===== src/rtl/instruction_fetch_unit.sv =====
// Fetch stage: PC register driving a combinational instruction memory,
// IF/ID register with stall, flush, redirect and a saturating fetch counter.
module instruction_fetch_unit #(
    parameter int unsigned width = 32,
    parameter int unsigned wordLength = 32,
    parameter int unsigned RESET_PC = 0,
    parameter logic [wordLength-1:0] NOP = 32'h00000013
) (
    input  logic                     clk,
    input  logic                     rst_n,
    input  logic                     stall,
    input  logic                     flush,
    input  logic                     branch_taken,
    input  logic [$clog2(width)-1:0] branch_target,
    input  logic                     jump,
    input  logic [$clog2(width)-1:0] jump_target,
    input  logic [wordLength-1:0]    imem_data,
    output logic [$clog2(width)-1:0] imem_addr,
    output logic [wordLength-1:0]    if_id_instr,
    output logic [$clog2(width)-1:0] if_id_pc,
    output logic [$clog2(width)-1:0] if_id_pc_plus1,
    output logic                     if_id_valid,
    output logic [15:0]              fetch_count
);

    localparam int unsigned AW = $clog2(width);
    localparam logic [AW-1:0] RST_PC = AW'(RESET_PC);

    logic [AW-1:0] pc;
    logic [AW-1:0] pc_plus1;
    logic [AW-1:0] target;
    logic          redirect;
    logic          bubble;
    logic          capture;

    // width is a power of two, so the AW-bit add wraps modulo width
    assign pc_plus1 = pc + AW'(1);
    assign redirect = branch_taken | jump;
    assign target   = jump ? jump_target : branch_target;
    assign bubble   = redirect | flush;
    assign capture  = !redirect && !stall && !flush;
    assign imem_addr = pc;

    always_ff @(posedge clk or negedge rst_n) begin
        if (!rst_n) begin
            pc <= RST_PC;
        end else if (redirect) begin
            pc <= target;
        end else if (!stall) begin
            pc <= pc_plus1;
        end
    end

    always_ff @(posedge clk or negedge rst_n) begin
        if (!rst_n) begin
            if_id_instr    <= NOP;
            if_id_pc       <= '0;
            if_id_pc_plus1 <= '0;
            if_id_valid    <= 1'b0;
        end else if (bubble) begin
            if_id_instr    <= NOP;
            if_id_pc       <= '0;
            if_id_pc_plus1 <= '0;
            if_id_valid    <= 1'b0;
        end else if (capture) begin
            if_id_instr    <= imem_data;
            if_id_pc       <= pc;
            if_id_pc_plus1 <= pc_plus1;
            if_id_valid    <= 1'b1;
        end
    end

    always_ff @(posedge clk or negedge rst_n) begin
        if (!rst_n) begin
            fetch_count <= '0;
        end else if (capture && fetch_count != 16'hFFFF) begin
            fetch_count <= fetch_count + 16'd1;
        end
    end

endmodule


===== config.mk =====
export PLATFORM = ihp-sg13g2
export DESIGN_NAME = instruction_fetch_unit
export DESIGN_NICKNAME = d
export VERILOG_FILES = /design/src/rtl/instruction_fetch_unit.sv
export SDC_FILE = /design/constraint.sdc
export NUM_CORES = 1
export LEC_CHECK = 0
export BUFFER_PORTS_ARGS = -buffer_cell sg13g2_buf_4
export CAP_MARGIN = 20
export CELL_PAD_IN_SITES_DETAIL_PLACEMENT = 0
export CELL_PAD_IN_SITES_GLOBAL_PLACEMENT = 1
export CORE_AREA = 20 20 143 146
export CTS_BUF_LIST = sg13g2_buf_4 sg13g2_buf_8
export DETAILED_ROUTE_END_ITERATION = 10
export DIE_AREA = 0 0 163 166
export PLACE_DENSITY_LB_ADDON = 0.1
export SLEW_MARGIN = 30
export SYNTH_ARGS = -nofsm -noshare
export SYNTH_HDL_FRONTEND = slang
export SYNTH_SLANG_ARGS = --single-unit

===== constraint.sdc =====
create_clock -name clk -period 1.05 [get_ports clk]
set_input_delay 0.105 -clock clk [delete_from_list [all_inputs] [get_ports clk]]
set_output_delay 0.105 -clock clk [all_outputs]
set_load 0.05 [all_outputs]

* Word-level counts from Yosys, hierarchy flattened
Index checks and enable logic that the tools add are counted.
** Storage, ports and cells
- Register bits :: 64
- Bits of input ports :: 48
- Logic and storage cells :: 30
** Cells by class
- $add $sub $neg :: 2
- Equality and inequality tests :: 2
- Muxes and demuxes :: 11
- Bitwise operators :: 2
- Reductions and logical operators :: 7
** Operators with widths (number)
- two-way mux 32 bit :: 2
- two-way mux 5 bit :: 7
- adder 16 x 1 -> 16 bit (second input constant) :: 1
- != test 16 bit (second input constant) :: 1
- adder 5 x 1 -> 5 bit (second input constant) :: 1
- logical AND 1 bit :: 3
- logical NOT 1 bit :: 3
- two-way mux 1 bit :: 2
- != test 2 x 1 -> 1 bit (second input constant) :: 1
- OR 1 bit :: 2
- nonzero test 2 bit :: 1

* Logic depth before layout (Yosys ltp)
Gate-level depths: netlist (run 1).
- Depth after elaboration :: 6
- Mapped depth :: 6
- Gate-level depth less buffers :: 4

* Least setup slack after synthesis (run 1)
OpenSTA, ideal clock, no wires.
- Path kind :: register to register
- From :: register fetch_count[2]
- To :: register fetch_count[10]
- Setup time :: 0.130 ns
- Data arrival time :: 1.189 ns
- Data required time :: 0.920 ns
- Slack :: -0.269 ns
- Cell stages (with the launch flop) :: 5
- Buffers on the path :: 0
- Path through :: dfrbpq_1 -> nand4_1 -> nor3_1 -> nand4_1 -> xnor2_1
** On the way
- Cells in the longest elaborated chain, start to end :: 2
** Ends and longest elaborated chain
- start: declaration :: line 23 : output logic [15:0] fetch_count
- start signal: assignment :: line 77 : fetch_count <= fetch_count + 16'd1;
- branches (longest 2 deep; another with adder 16 x 1 -> 16 bit)
Parallel ways; which one is timed is not known.
A chain may end at the register's enable or synchronous reset.

* Worst setup path after layout (run 1)
- From :: register fetch_count[15]
- To :: register fetch_count[0]
** On the way
- Cells in the longest elaborated chain, start to end :: 2
** Ends and longest elaborated chain
- != test 16 bit :: line 76 : end else if (capture && fetch_count != 16'hFFFF) begin
- logical AND 1 bit :: line 76
Every way passes these cells.

==> impl_metrics.csv, run 1 <==
group,metric,value,unit
worst_setup_path,max_stage_delay,0.24,ns
synth,synth_area_leader_cell,"dfrbpq_1",
floorplan,io_pins,112,
pwr,total_power,6.344,mW
synth,synth_top_area_share,57.66,%
detailed_routing,vias,2782,
global_routing,grt_overflow_total,0,
finish,layout-drive-gt1-share,30.22,%
detailed_routing,drc,0,
pwr,swShare,19.67,%
clock_network,cts.path.max_buffers,2,
detailed_routing,wl_per_cell,23.43,µm
synth,synth_comb_area_leader,"simple AND/OR/NAND/NOR gates",
detailed_routing,viasPerCell,5.095,
finish,synthToLayoutAreaGrowth,58.12,%
clock_network,root_buffer,"buf_4",
clock_network,cts.clk_slew.worst_paths,0.03,ns
outcome,status,"finished with violations",
pwr,p_comb_share,14.5,%
global_routing,grt_first_pass_wirelength,19790,µm
detailed_routing,finalWirelength,12790,µm
worst_setup_path,crit_arrival,1.22,ns
global_routing,grt_pass1_vias,2967,
clock_network,cts_buffers,17,
sta,fanout_violations,1,
pwr,ir_worst_vdd,14920,µV
floorplan,die_area,27060,µm²
floorplan,die-height,166,µm
pwr,p_int,5.095,mW
worst_setup_path,start_kind,"register",
synth,synthXorXnorAreaFrac,2.669,%
floorplan,taps,0,
clock_network,cts_htree_levels,4,
detailed_routing,drt_iter0_drc,123,
sta,max_freq,0.9846,GHz
sta,skew,0.002959,ns
clock_network,cts_tree,"built",
clock_network,cts_sinks,64,
synth,synth_cells,311,
worst_setup_path,crit_path_end_kind,"register",
pwr,seq_power_share,55.5,%
outcome,violations,"fanout limit",
floorplan,die_w,163,µm
sta,rsz0062_at_grt,"yes",
synth,seq_area_frac_synth,57.66,%
clock_network,clock_latency,0.33,ns
placed_design,place.gp.congestion,0.5070,
pwr,p_sw,1.248,mW
detailed_routing,route.metal4.wl,68,µm
sta,slew_viol_final,0,
pwr,power.leakage,459.6,nW
detailed_routing,wl_metal3,5333,µm
sta,finalSetupViolations,0,
placed_design,dpl_worst_slack,-0.03174,ns
synth,yosys.area_share.simple,22.59,%
floorplan,core,14810,µm²
synth,synth_mux_area_share,3.337,%
sta,relSlewSlack,92.38,%
global_routing,grt_util_all_layers,6.502,%
sta,layout_min_cycle_time,1.016,ns
finish,fin_nets,583,
min_path,min_path_type,"in2reg",
sta,hold_viol,0,
synth,synth-compound-area-share,9.910,%
synth,yosysUniqueCellTypes,26,
worst_setup_path,critPathSlowestCell,"or3_2",
worst_setup_path,crit_fanout,6,
global_routing,grt_max_degree,17,
synth,syn_nets,359,
synth,yosys_warnings,1,
detailed_routing,metal2Wirelength,7389,µm
finish,insertedDiodeCount,0,
synth,synth.area.top_cells,"dfrbpq_1 58%, a21oi_1 8.3%, nand2b_1 6.8%",
synth,ys_seq_elements,64,
placed_design,portBuffers,111,
placed_design,dp_hpwl,10020,µm
detailed_routing,ant_nets,0,
flow_run,cap_violations,0,
synth,synth_area,5438,µm²
pwr,p_per_area,737.8,nW/µm²
floorplan,start_util,36.73,%
pwr,p_clk_share,30.0,%
synth,synth.avg_cell_area,17.48,µm²
sta,fin_crit_sh,96.73,%
worst_setup_path,worstPathCellList,"nand4_1, or3_2, or3_1, a21oi_1",
floorplan,placementRows,32,
finish,postLayoutCoreUtil,58.08,%
global_routing,antenna_found_initial,0,
worst_setup_path,worst-setup-path-type,"reg2reg",
sta,worst_pin_slew,0.1910,ns
worst_setup_path,required,1.26,ns
sta,timing.final.ws_setup,0.03431,ns
detailed_routing,drt-pass1-iter-count,4,
registers in the layout, summed over array words and instances, names as in the netlist:
register        count
fetch_count        16
if_id_instr        32
if_id_pc            5
if_id_pc_plus1      5
if_id_valid         1
imem_addr           5
routing by layer:
layer | vias up | global-route usage, % | share of wire (%)
Metal4 | 0 | 0 | 0.53
Metal3 | 15 | 9.440 | 42
Metal5 | - | 0 | 0
Metal2 | 1222 | 17.42 | 58
Metal1 | 1545 | - | -
per-stage QoR:
step | instances | instance area (µm²) | setup TNS (ns) | hold slack [ns]
floorplan | 311 | 5485 | -0.3208 | 0.2020
global placement | 470 | 7455 | -0.006800 | 0.2826
detailed placement | 470 | 7455 | -0.1744 | 0.2829
CTS | 536 | 8499 | 0 | 0.03407
global route | 546 | 8598 | -0.1351 | 0.03233
finish | 546 | 8598 | 0 | 0.05038
cells by family after synthesis:
group | count (synthesis)
flops | 64
mux | 10
buf+inv | 26
compound gates | 59
xor+xnor | 10
simple gates | 142
layout by cell type (no fill, tap or decap):
| cell type | n |
|---|---|
| buf_2 | 12 |
| or3_2 | 1 |
| nor3_1 | 2 |
| and2_1 | 5 |
| nor2b_1 | 4 |
| nand2_1 | 41 |
| xor2_1 | 1 |
| and4_1 | 2 |
| or2_1 | 2 |
| nand3b_1 | 1 |
| and3_1 | 1 |
| o21ai_1 | 8 |
| buf_8 | 17 |
| nand3_1 | 6 |
| nor2_2 | 1 |
| nand4_1 | 6 |
| nor4_2 | 1 |
| nor2_1 | 23 |
| dfrbpq_2 | 13 |
| or4_1 | 1 |
| nand2b_1 | 41 |
| mux2_1 | 10 |
| buf_4 | 116 |
| xnor2_1 | 9 |
| or3_1 | 1 |
| nor4_1 | 2 |
| nor3_2 | 1 |
| buf_1 | 61 |
| a21oi_2 | 3 |
| dlygate4sd3_1 | 35 |
| dfrbpq_1 | 51 |
| inv_1 | 20 |
| a21o_1 | 1 |
| a21oi_1 | 47 |
critical path: cells and delay by family (launching register included):
kind | cells | cell delay, ns
AO/OA/AOI/OAI | 1 | 0.08
AND/OR/NAND/NOR | 3 | 0.62
flip-flops | 1 | 0.19
synthesized netlist by cell type (all sizes together):
cell	count
nor2b	4
nand3b	1
nand2	41
o21ai	8
dfrbpq	64
buf	19
nor4	3
nand2b	41
inv	7
and4	2
xor2	1
or3	2
and2	5
nor3	3
and3	1
mux2	10
or2	2
nand4	6
a21o	1
or4	1
xnor2	9
nor2	24
nand3	6
a21oi	50
worst paths after layout:
path                                        from         endpoint  slack (ns)  cells past startpoint
worst min-delay path            branch_target[2]     imem_addr[2]        0.05                      4
worst max register to register   fetch_count[15]   fetch_count[0]        0.03                      4
worst max-delay path             fetch_count[15]   fetch_count[0]        0.03                      4
worst min register to register   if_id_instr[27]  if_id_instr[27]        0.30                      2
max in group asynchronous                  rst_n     imem_addr[1]        0.35                      4
min in group asynchronous                  rst_n   fetch_count[4]        0.36                      2
repair_timing:
| item | CTS | global route |
|---|---|---|
| pin swaps | 3 | 7 |
| setup buffers | 1 | 11 |
| hold buffers | 35 | 0 |
| endpoints found under the hold margin | 37 | 0 |
| setup endpoints to repair | 10 | 12 |
| gates resized for setup | 0 | 8 |
power groups by stage:
stage | Combinational, mW | Clock (mW) | Sequential [mW]
4_1_cts | 0.901 | 1.96 | 3.53
5_1_grt | 0.998 | 2.05 | 3.53
3_3_place_gp | 0.812 | 0 | 3.56
2_1_floorplan | 0.223 | 0 | 3.76
6_report | 0.922 | 1.90 | 3.52
3_5_place_dp | 0.817 | 0 | 3.57
area by class of cell:
class | count | area [µm²]
fill | 796 | 6207
sequential | 64 | 3159
timing repair buffer | 224 | 2816
multi-input combinational | 221 | 2123
clock buffer | 17 | 391.9
clock inverter | 13 | 70.76
inverter | 7 | 38.10
No activity file was read; power rests on OpenSTA's default activity.
==> inputs of run 2 (changes only) <==
--- a/config.mk
+++ b/config.mk
@@ -9,12 +9,12 @@
 export CAP_MARGIN = 20
 export CELL_PAD_IN_SITES_DETAIL_PLACEMENT = 0
 export CELL_PAD_IN_SITES_GLOBAL_PLACEMENT = 1
-export CORE_AREA = 20 20 143 146
+export CORE_AREA = 20 20 133 136
 export CTS_BUF_LIST = sg13g2_buf_4 sg13g2_buf_8
 export DETAILED_ROUTE_END_ITERATION = 10
-export DIE_AREA = 0 0 163 166
+export DIE_AREA = 0 0 153 156
+export GPL_TIMING_DRIVEN = 0
 export PLACE_DENSITY_LB_ADDON = 0.1
-export SLEW_MARGIN = 30
 export SYNTH_ARGS = -nofsm -noshare
 export SYNTH_HDL_FRONTEND = slang
 export SYNTH_SLANG_ARGS = --single-unit
==> constraint.sdc (replaced) <==
create_clock -name clk -period 1.2 [get_ports clk]
set_input_delay 0.12 -clock clk [delete_from_list [all_inputs] [get_ports clk]]
set_output_delay 0.12 -clock clk [all_outputs]
set_load 0.05 [all_outputs]
==> run 2 against run 1 <==
The flow still finishes with violations (fanout limit). Sequential power is 12% lower. Sequential cell count stayed put. Clock-buffer cell count stayed put. Power is 13% lower. Worst setup slack better by 0.067 ns. Final area is 2.6% lower. Critical path type unchanged. Critical endpoint unchanged. Largest power group unchanged.
==> impl_metrics.csv, run 2 (same netlist as run 1, synthesis figures left out) <==
group,metric,value,unit
detailed_routing,ant_nets,0,
worst_setup_path,ff2ff_setup_slack,0.10,ns
placed_design,place.gp.congestion,0.5423,
finish,seq_area,3152,µm²
worst_setup_path,path_common_cell,"or3_1",
worst_setup_path,crit_fanout,8,
sta,timing.final.ws_setup,0.1012,ns
detailed_routing,finalWirelength,13300,µm
worst_setup_path,r2r_end,"fetch_count[0]",
floorplan,die_w,153,µm
detailed_routing,drt_iter0_drc,102,
global_routing,grt_first_pass_wirelength,20710,µm
pwr,ir_worst_vdd,7308,µV
floorplan,die-height,156,µm
sta,max_freq,0.9101,GHz
min_path,hold_depth,4,
worst_setup_path,worst-setup-path-type,"reg2reg",
global_routing,antenna_found_initial,0,
sta,skew,0.002408,ns
clock_network,cts_htree_levels,4,
min_path,min_path_type,"in2reg",
sta,fin_crit_sh,91.57,%
global_routing,grt_overflow_total,0,
worst_setup_path,crit_arrival,1.31,ns
outcome,violations,"fanout limit",
worst_setup_path,required,1.41,ns
clock_network,root_buffer,"buf_4",
finish,layout-drive-gt1-share,27.53,%
worst_setup_path,crit_path_end_kind,"register",
finish,regMostFlops,"if_id_instr",
finish,fin_nets,558,
finish,insertedDiodeCount,0,
clock_network,clock_latency,0.34,ns
outcome,status,"finished with violations",
placed_design,dp_hpwl,10070,µm
pwr,total_power,5.545,mW
clock_network,cts.path.max_buffers,2,
sta,relSlewSlack,89.42,%
global_routing,grt_util_all_layers,7.896,%
placed_design,portBuffers,109,
sta,layout_min_cycle_time,1.099,ns
finish,layout_common_cells,"113 x buf_4, 55 x dfrbpq_1, 50 x a21oi_1",
worst_setup_path,critPathSlowestCell,"dfrbpq_2",
detailed_routing,viasPerCell,5.338,
worst_setup_path,cp-endpoint,"fetch_count[0]",
global_routing,grt_max_degree,17,
placed_design,dpl_worst_slack,-0.3185,ns
floorplan,placementRows,29,
sta,hold_viol,0,
pwr,p_per_area,662.1,nW/µm²
finish,final_common_cell,"buf_4",
floorplan,core,12370,µm²
detailed_routing,wl_per_cell,25.42,µm
clock_network,cts.clk_slew.worst_paths,0.03,ns
floorplan,die_area,23870,µm²
worst_setup_path,regToRegStartpoint,"fetch_count[9]",
pwr,power.leakage,321.8,nW
floorplan,start_util,43.98,%
worst_setup_path,start_kind,"register",
sta,rsz0062_at_grt,"no",
sta,setup_tns,0,ns
clock_network,cts_tree,"built",
detailed_routing,drc,0,
worst_setup_path,worstPathCellList,"nand4_1, or3_1, buf_1, buf_4, or3_1, a21oi_1",
clock_network,cts_buffers,17,
worst_setup_path,r2r_cells,6,
sta,worst_pin_slew,0.2652,ns
finish,synthToLayoutAreaGrowth,54.02,%
worst_setup_path,max_stage_delay,0.20,ns
sta,slew_viol_final,0,
worst_setup_path,critPathLaunch,"fetch_count[9]",
detailed_routing,vias,2792,
finish,multi_input_area,2101,µm²
detailed_routing,drt-pass1-iter-count,4,
global_routing,grt_pass1_vias,2967,
sta,fanout_violations,1,
finish,largest_reg_flops,32,
clock_network,cts_sinks,64,
sta,fin_hold_ws,0.01220,ns
sta,finalSetupViolations,0,
floorplan,taps,0,
finish,postLayoutCoreUtil,67.73,%
floorplan,io_pins,112,
finish,fillerInstances,595,
flow_run,cap_violations,0,
finish,reg_top3,"if_id_instr (32), fetch_count (16)",
## run 2: repair_timing
action                                  in CTS  in global routing
gates resized for setup                      0                  5
hold buffers                                34                  1
setup buffers                                5                  2
pin swaps                                    2                  2
endpoints found under the hold margin       34                  1
endpoints found under the setup margin       8                 30
## run 2: worst min-delay path by stage
stage	start	end	slack, ns
after global routing	branch_taken	imem_addr[2]	0.002
final	branch_taken	imem_addr[2]	0.01
after detailed placement	fetch_count[10]	fetch_count[10]	0.28
after floorplan	rst_n	fetch_count[11]	0.22
after global placement	fetch_count[10]	fetch_count[10]	0.28
after CTS	branch_taken	imem_addr[2]	0.0002
## run 2: where the power goes
group	internal, mW	switching (mW)	total, mW
sequential	3.03	0.0664	3.10
clock	1.04	0.639	1.68
combinational	0.368	0.398	0.765
## run 2: layout make-up
type	count	area share, %
multi-input combinational	221	25.09
sequential	64	37.63
buffer	19	2.036
clock buffer	17	4.679
clock inverter	15	0.9749
inverter	7	0.4549
timing repair buffer	180	29.14
## run 2: worst max-delay path: cells and delay by family (launching register included)
| family | cells | cell delay (ns) |
|---|---|---|
| simple gates | 3 | 0.49 |
| flops | 1 | 0.20 |
| compound gates | 1 | 0.08 |
| buf+inv | 2 | 0.19 |
## run 2: through the flow
step / instances / cell area, µm²
3_5_place_dp: 449 / 7252
2_1_floorplan: 311 / 5460
4_1_cts: 520 / 8332
3_3_place_gp: 420 / 7042
5_1_grt: 523 / 8375
6_report: 523 / 8375
## run 2: metal layers
metal	up-vias	wire length [µm]	track usage, %
Metal1	1498	-	-
Metal2	1274	7175	19.94
Metal4	0	86	0
Metal3	20	6035	12.60
Metal5	-	0	0
==> inputs of run 3 (changes only) <==
--- a/config.mk
+++ b/config.mk
@@ -9,10 +9,9 @@
 export CAP_MARGIN = 20
 export CELL_PAD_IN_SITES_DETAIL_PLACEMENT = 0
 export CELL_PAD_IN_SITES_GLOBAL_PLACEMENT = 1
-export CORE_AREA = 20 20 133 136
-export CTS_BUF_LIST = sg13g2_buf_4 sg13g2_buf_8
+export CORE_AREA = 20 20 134 137
 export DETAILED_ROUTE_END_ITERATION = 10
-export DIE_AREA = 0 0 153 156
+export DIE_AREA = 0 0 154 157
 export GPL_TIMING_DRIVEN = 0
 export PLACE_DENSITY_LB_ADDON = 0.1
 export SYNTH_ARGS = -nofsm -noshare
==> run 3 against run 2 <==
The run still ends with fanout limit unresolved. Highest routed layer unchanged. Final area decreased by 0.28%. Critical endpoint is now fetch_count[1]. Maximum frequency decreased by 2.8%. Largest power group unchanged. First-iteration DRC count increased by 12%.
==> impl_metrics.csv, run 3 (same netlist as run 1, synthesis figures left out) <==
group,metric,value,unit
clock_network,cts.clk_slew.worst_paths,0.03,ns
placed_design,post_dp_cell_area,7245,µm²
detailed_routing,drt-pass1-iter-count,4,
sta,fanout_violations,1,
finish,largest_reg_flops,32,
pwr,p_per_area,670.1,nW/µm²
clock_network,cts_buffers,17,
sta,slew_viol_final,0,
finish,synthToLayoutAreaGrowth,53.59,%
clock_network,root_buffer,"buf_4",
floorplan,start_util,42.15,%
global_routing,grt_pass1_vias,3023,
floorplan,io_pins,112,
finish,reg_top3,"if_id_instr (32), fetch_count (16)",
sta,fin_hold_ws,0.03157,ns
worst_setup_path,path_buf_inv,1,
finish,seq_area,3153,µm²
placed_design,place_inst,448,
worst_setup_path,crit_family,"simple AND/OR/NAND/NOR gates",
floorplan,die-height,157,µm
worst_setup_path,critPathSlowestCell,"dfrbpq_1",
sta,skew,0.005896,ns
clock_network,clock_latency,0.33,ns
placed_design,place.gp.congestion,0.5181,
detailed_routing,wl_per_cell,25.73,µm
min_path,min_path_type,"in2reg",
finish,insertedDiodeCount,0,
sta,max_freq,0.8850,GHz
outcome,violations,"fanout limit",
clock_network,cts_tree,"built",
finish,fin_nets,557,
clock_network,cts_htree_levels,4,
floorplan,placementRows,30,
global_routing,grt_overflow_total,0,
worst_setup_path,path_common_cell,"or3_1",
sta,worst_pin_slew,0.2589,ns
pwr,ir_worst_vdd,14210,µV
finish,layout-drive-gt1-share,27.55,%
detailed_routing,viasPerCell,5.268,
worst_setup_path,worst-setup-path-type,"reg2reg",
worst_setup_path,crit_path_end_kind,"register",
worst_setup_path,crit_fanout,8,
detailed_routing,drt_iter0_drc,114,
flow_run,cap_violations,0,
clock_network,cts.path.max_buffers,2,
finish,layout_common_cells,"111 x buf_4, 62 x buf_1, 54 x dfrbpq_1",
worst_setup_path,start_kind,"register",
finish,multi_input_area,2101,µm²
detailed_routing,ant_nets,0,
clock_network,cts_sinks,64,
global_routing,grt_max_degree,17,
detailed_routing,drc,0,
placed_design,dp_hpwl,10280,µm
floorplan,core,12900,µm²
worst_setup_path,crit_arrival,1.33,ns
detailed_routing,finalWirelength,13360,µm
global_routing,grt_util_all_layers,7.749,%
sta,relSlewSlack,89.67,%
finish,final_common_cell,"buf_4",
sta,hold_viol,0,
sta,finalSetupViolations,0,
finish,final_cells,519,
finish,fillerInstances,654,
worst_setup_path,max_stage_delay,0.23,ns
sta,layout_min_cycle_time,1.130,ns
placed_design,portBuffers,109,
global_routing,grt_first_pass_wirelength,20590,µm
sta,rsz0062_at_grt,"no",
floorplan,die_w,154,µm
finish,design_area,8352,µm²
finish,regMostFlops,"if_id_instr",
floorplan,die_area,24180,µm²
global_routing,antenna_found_initial,0,
pwr,power.leakage,352.4,nW
floorplan,taps,0,
outcome,status,"finished with violations",
sta,fin_crit_sh,94.17,%
detailed_routing,vias,2734,
worst_setup_path,worstPathCellList,"nand4_1, or3_1, buf_4, or3_1, a21oi_1",
sta,timing.final.ws_setup,0.07000,ns
worst_setup_path,required,1.40,ns
placed_design,dpl_worst_slack,-0.2860,ns
==> run 3: per-layer routing <==
layer,wire length [µm],GRT usage (%),vias to the layer above
Metal3,5839,11.90,8
Metal4,38,0,0
Metal2,7478,20.21,1232
Metal5,0,0,-
Metal1,-,-,1494
==> run 3: worst register-to-register path, stage by stage (launching register included) <==
cell and delay (ns):
dfrbpq_1 0.23, nand4_1 0.16, or3_1 0.21, buf_4 0.12, or3_1 0.19, a21oi_1 0.09
==> run 3: through the flow <==
step / utilization, % / power (mW) / setup TNS (ns)
floorplan: - / 3.487 / 0
global placement: 54.59 / 3.783 / -0.03298
detailed placement: 56.16 / 3.818 / -10.33
CTS: 64.43 / 5.625 / 0
global route: 64.74 / 5.788 / 0
finish: 64.74 / 5.596 / 0
==> run 3: where the power goes <==
| group | switching [mW] | internal, mW |
|---|---|---|
| sequential | 0.0681 | 3.03 |
| combinational | 0.399 | 0.359 |
| clock | 0.623 | 1.11 |
| total | 1.09 | 4.51 |
==> run 3: layout make-up <==
class	count	area share [%]
Multi-Input combinational cell	221	25.16
Timing Repair Buffer	180	28.94
Inverter	7	0.4562
Buffer	18	1.955
Sequential cell	64	37.76
Clock buffer	29	5.735
==> run 3: path summary, 6_finish.rpt <==
check | from | slack, ns | cells after the start | to
max reg2reg | fetch_count[13] | 0.07 | 5 | fetch_count[1]
max in group asynchronous | rst_n | 0.42 | 4 | fetch_count[7]
max | fetch_count[13] | 0.07 | 5 | fetch_count[1]
min in group asynchronous | rst_n | 0.14 | 2 | if_id_pc[3]
min reg2reg | fetch_count[10] | 0.29 | 1 | fetch_count[10]
min | branch_taken | 0.03 | 3 | imem_addr[2]
==> run 3: repair_timing <==
action / 4_1_cts / 5_1_grt
hold buffers: 34 / 0
hold endpoints to repair: 34 / 0
resized for setup: 2 / 3
endpoints found under the setup margin: 7 / 27
pin swaps: 4 / 4
setup buffers: 4 / 5
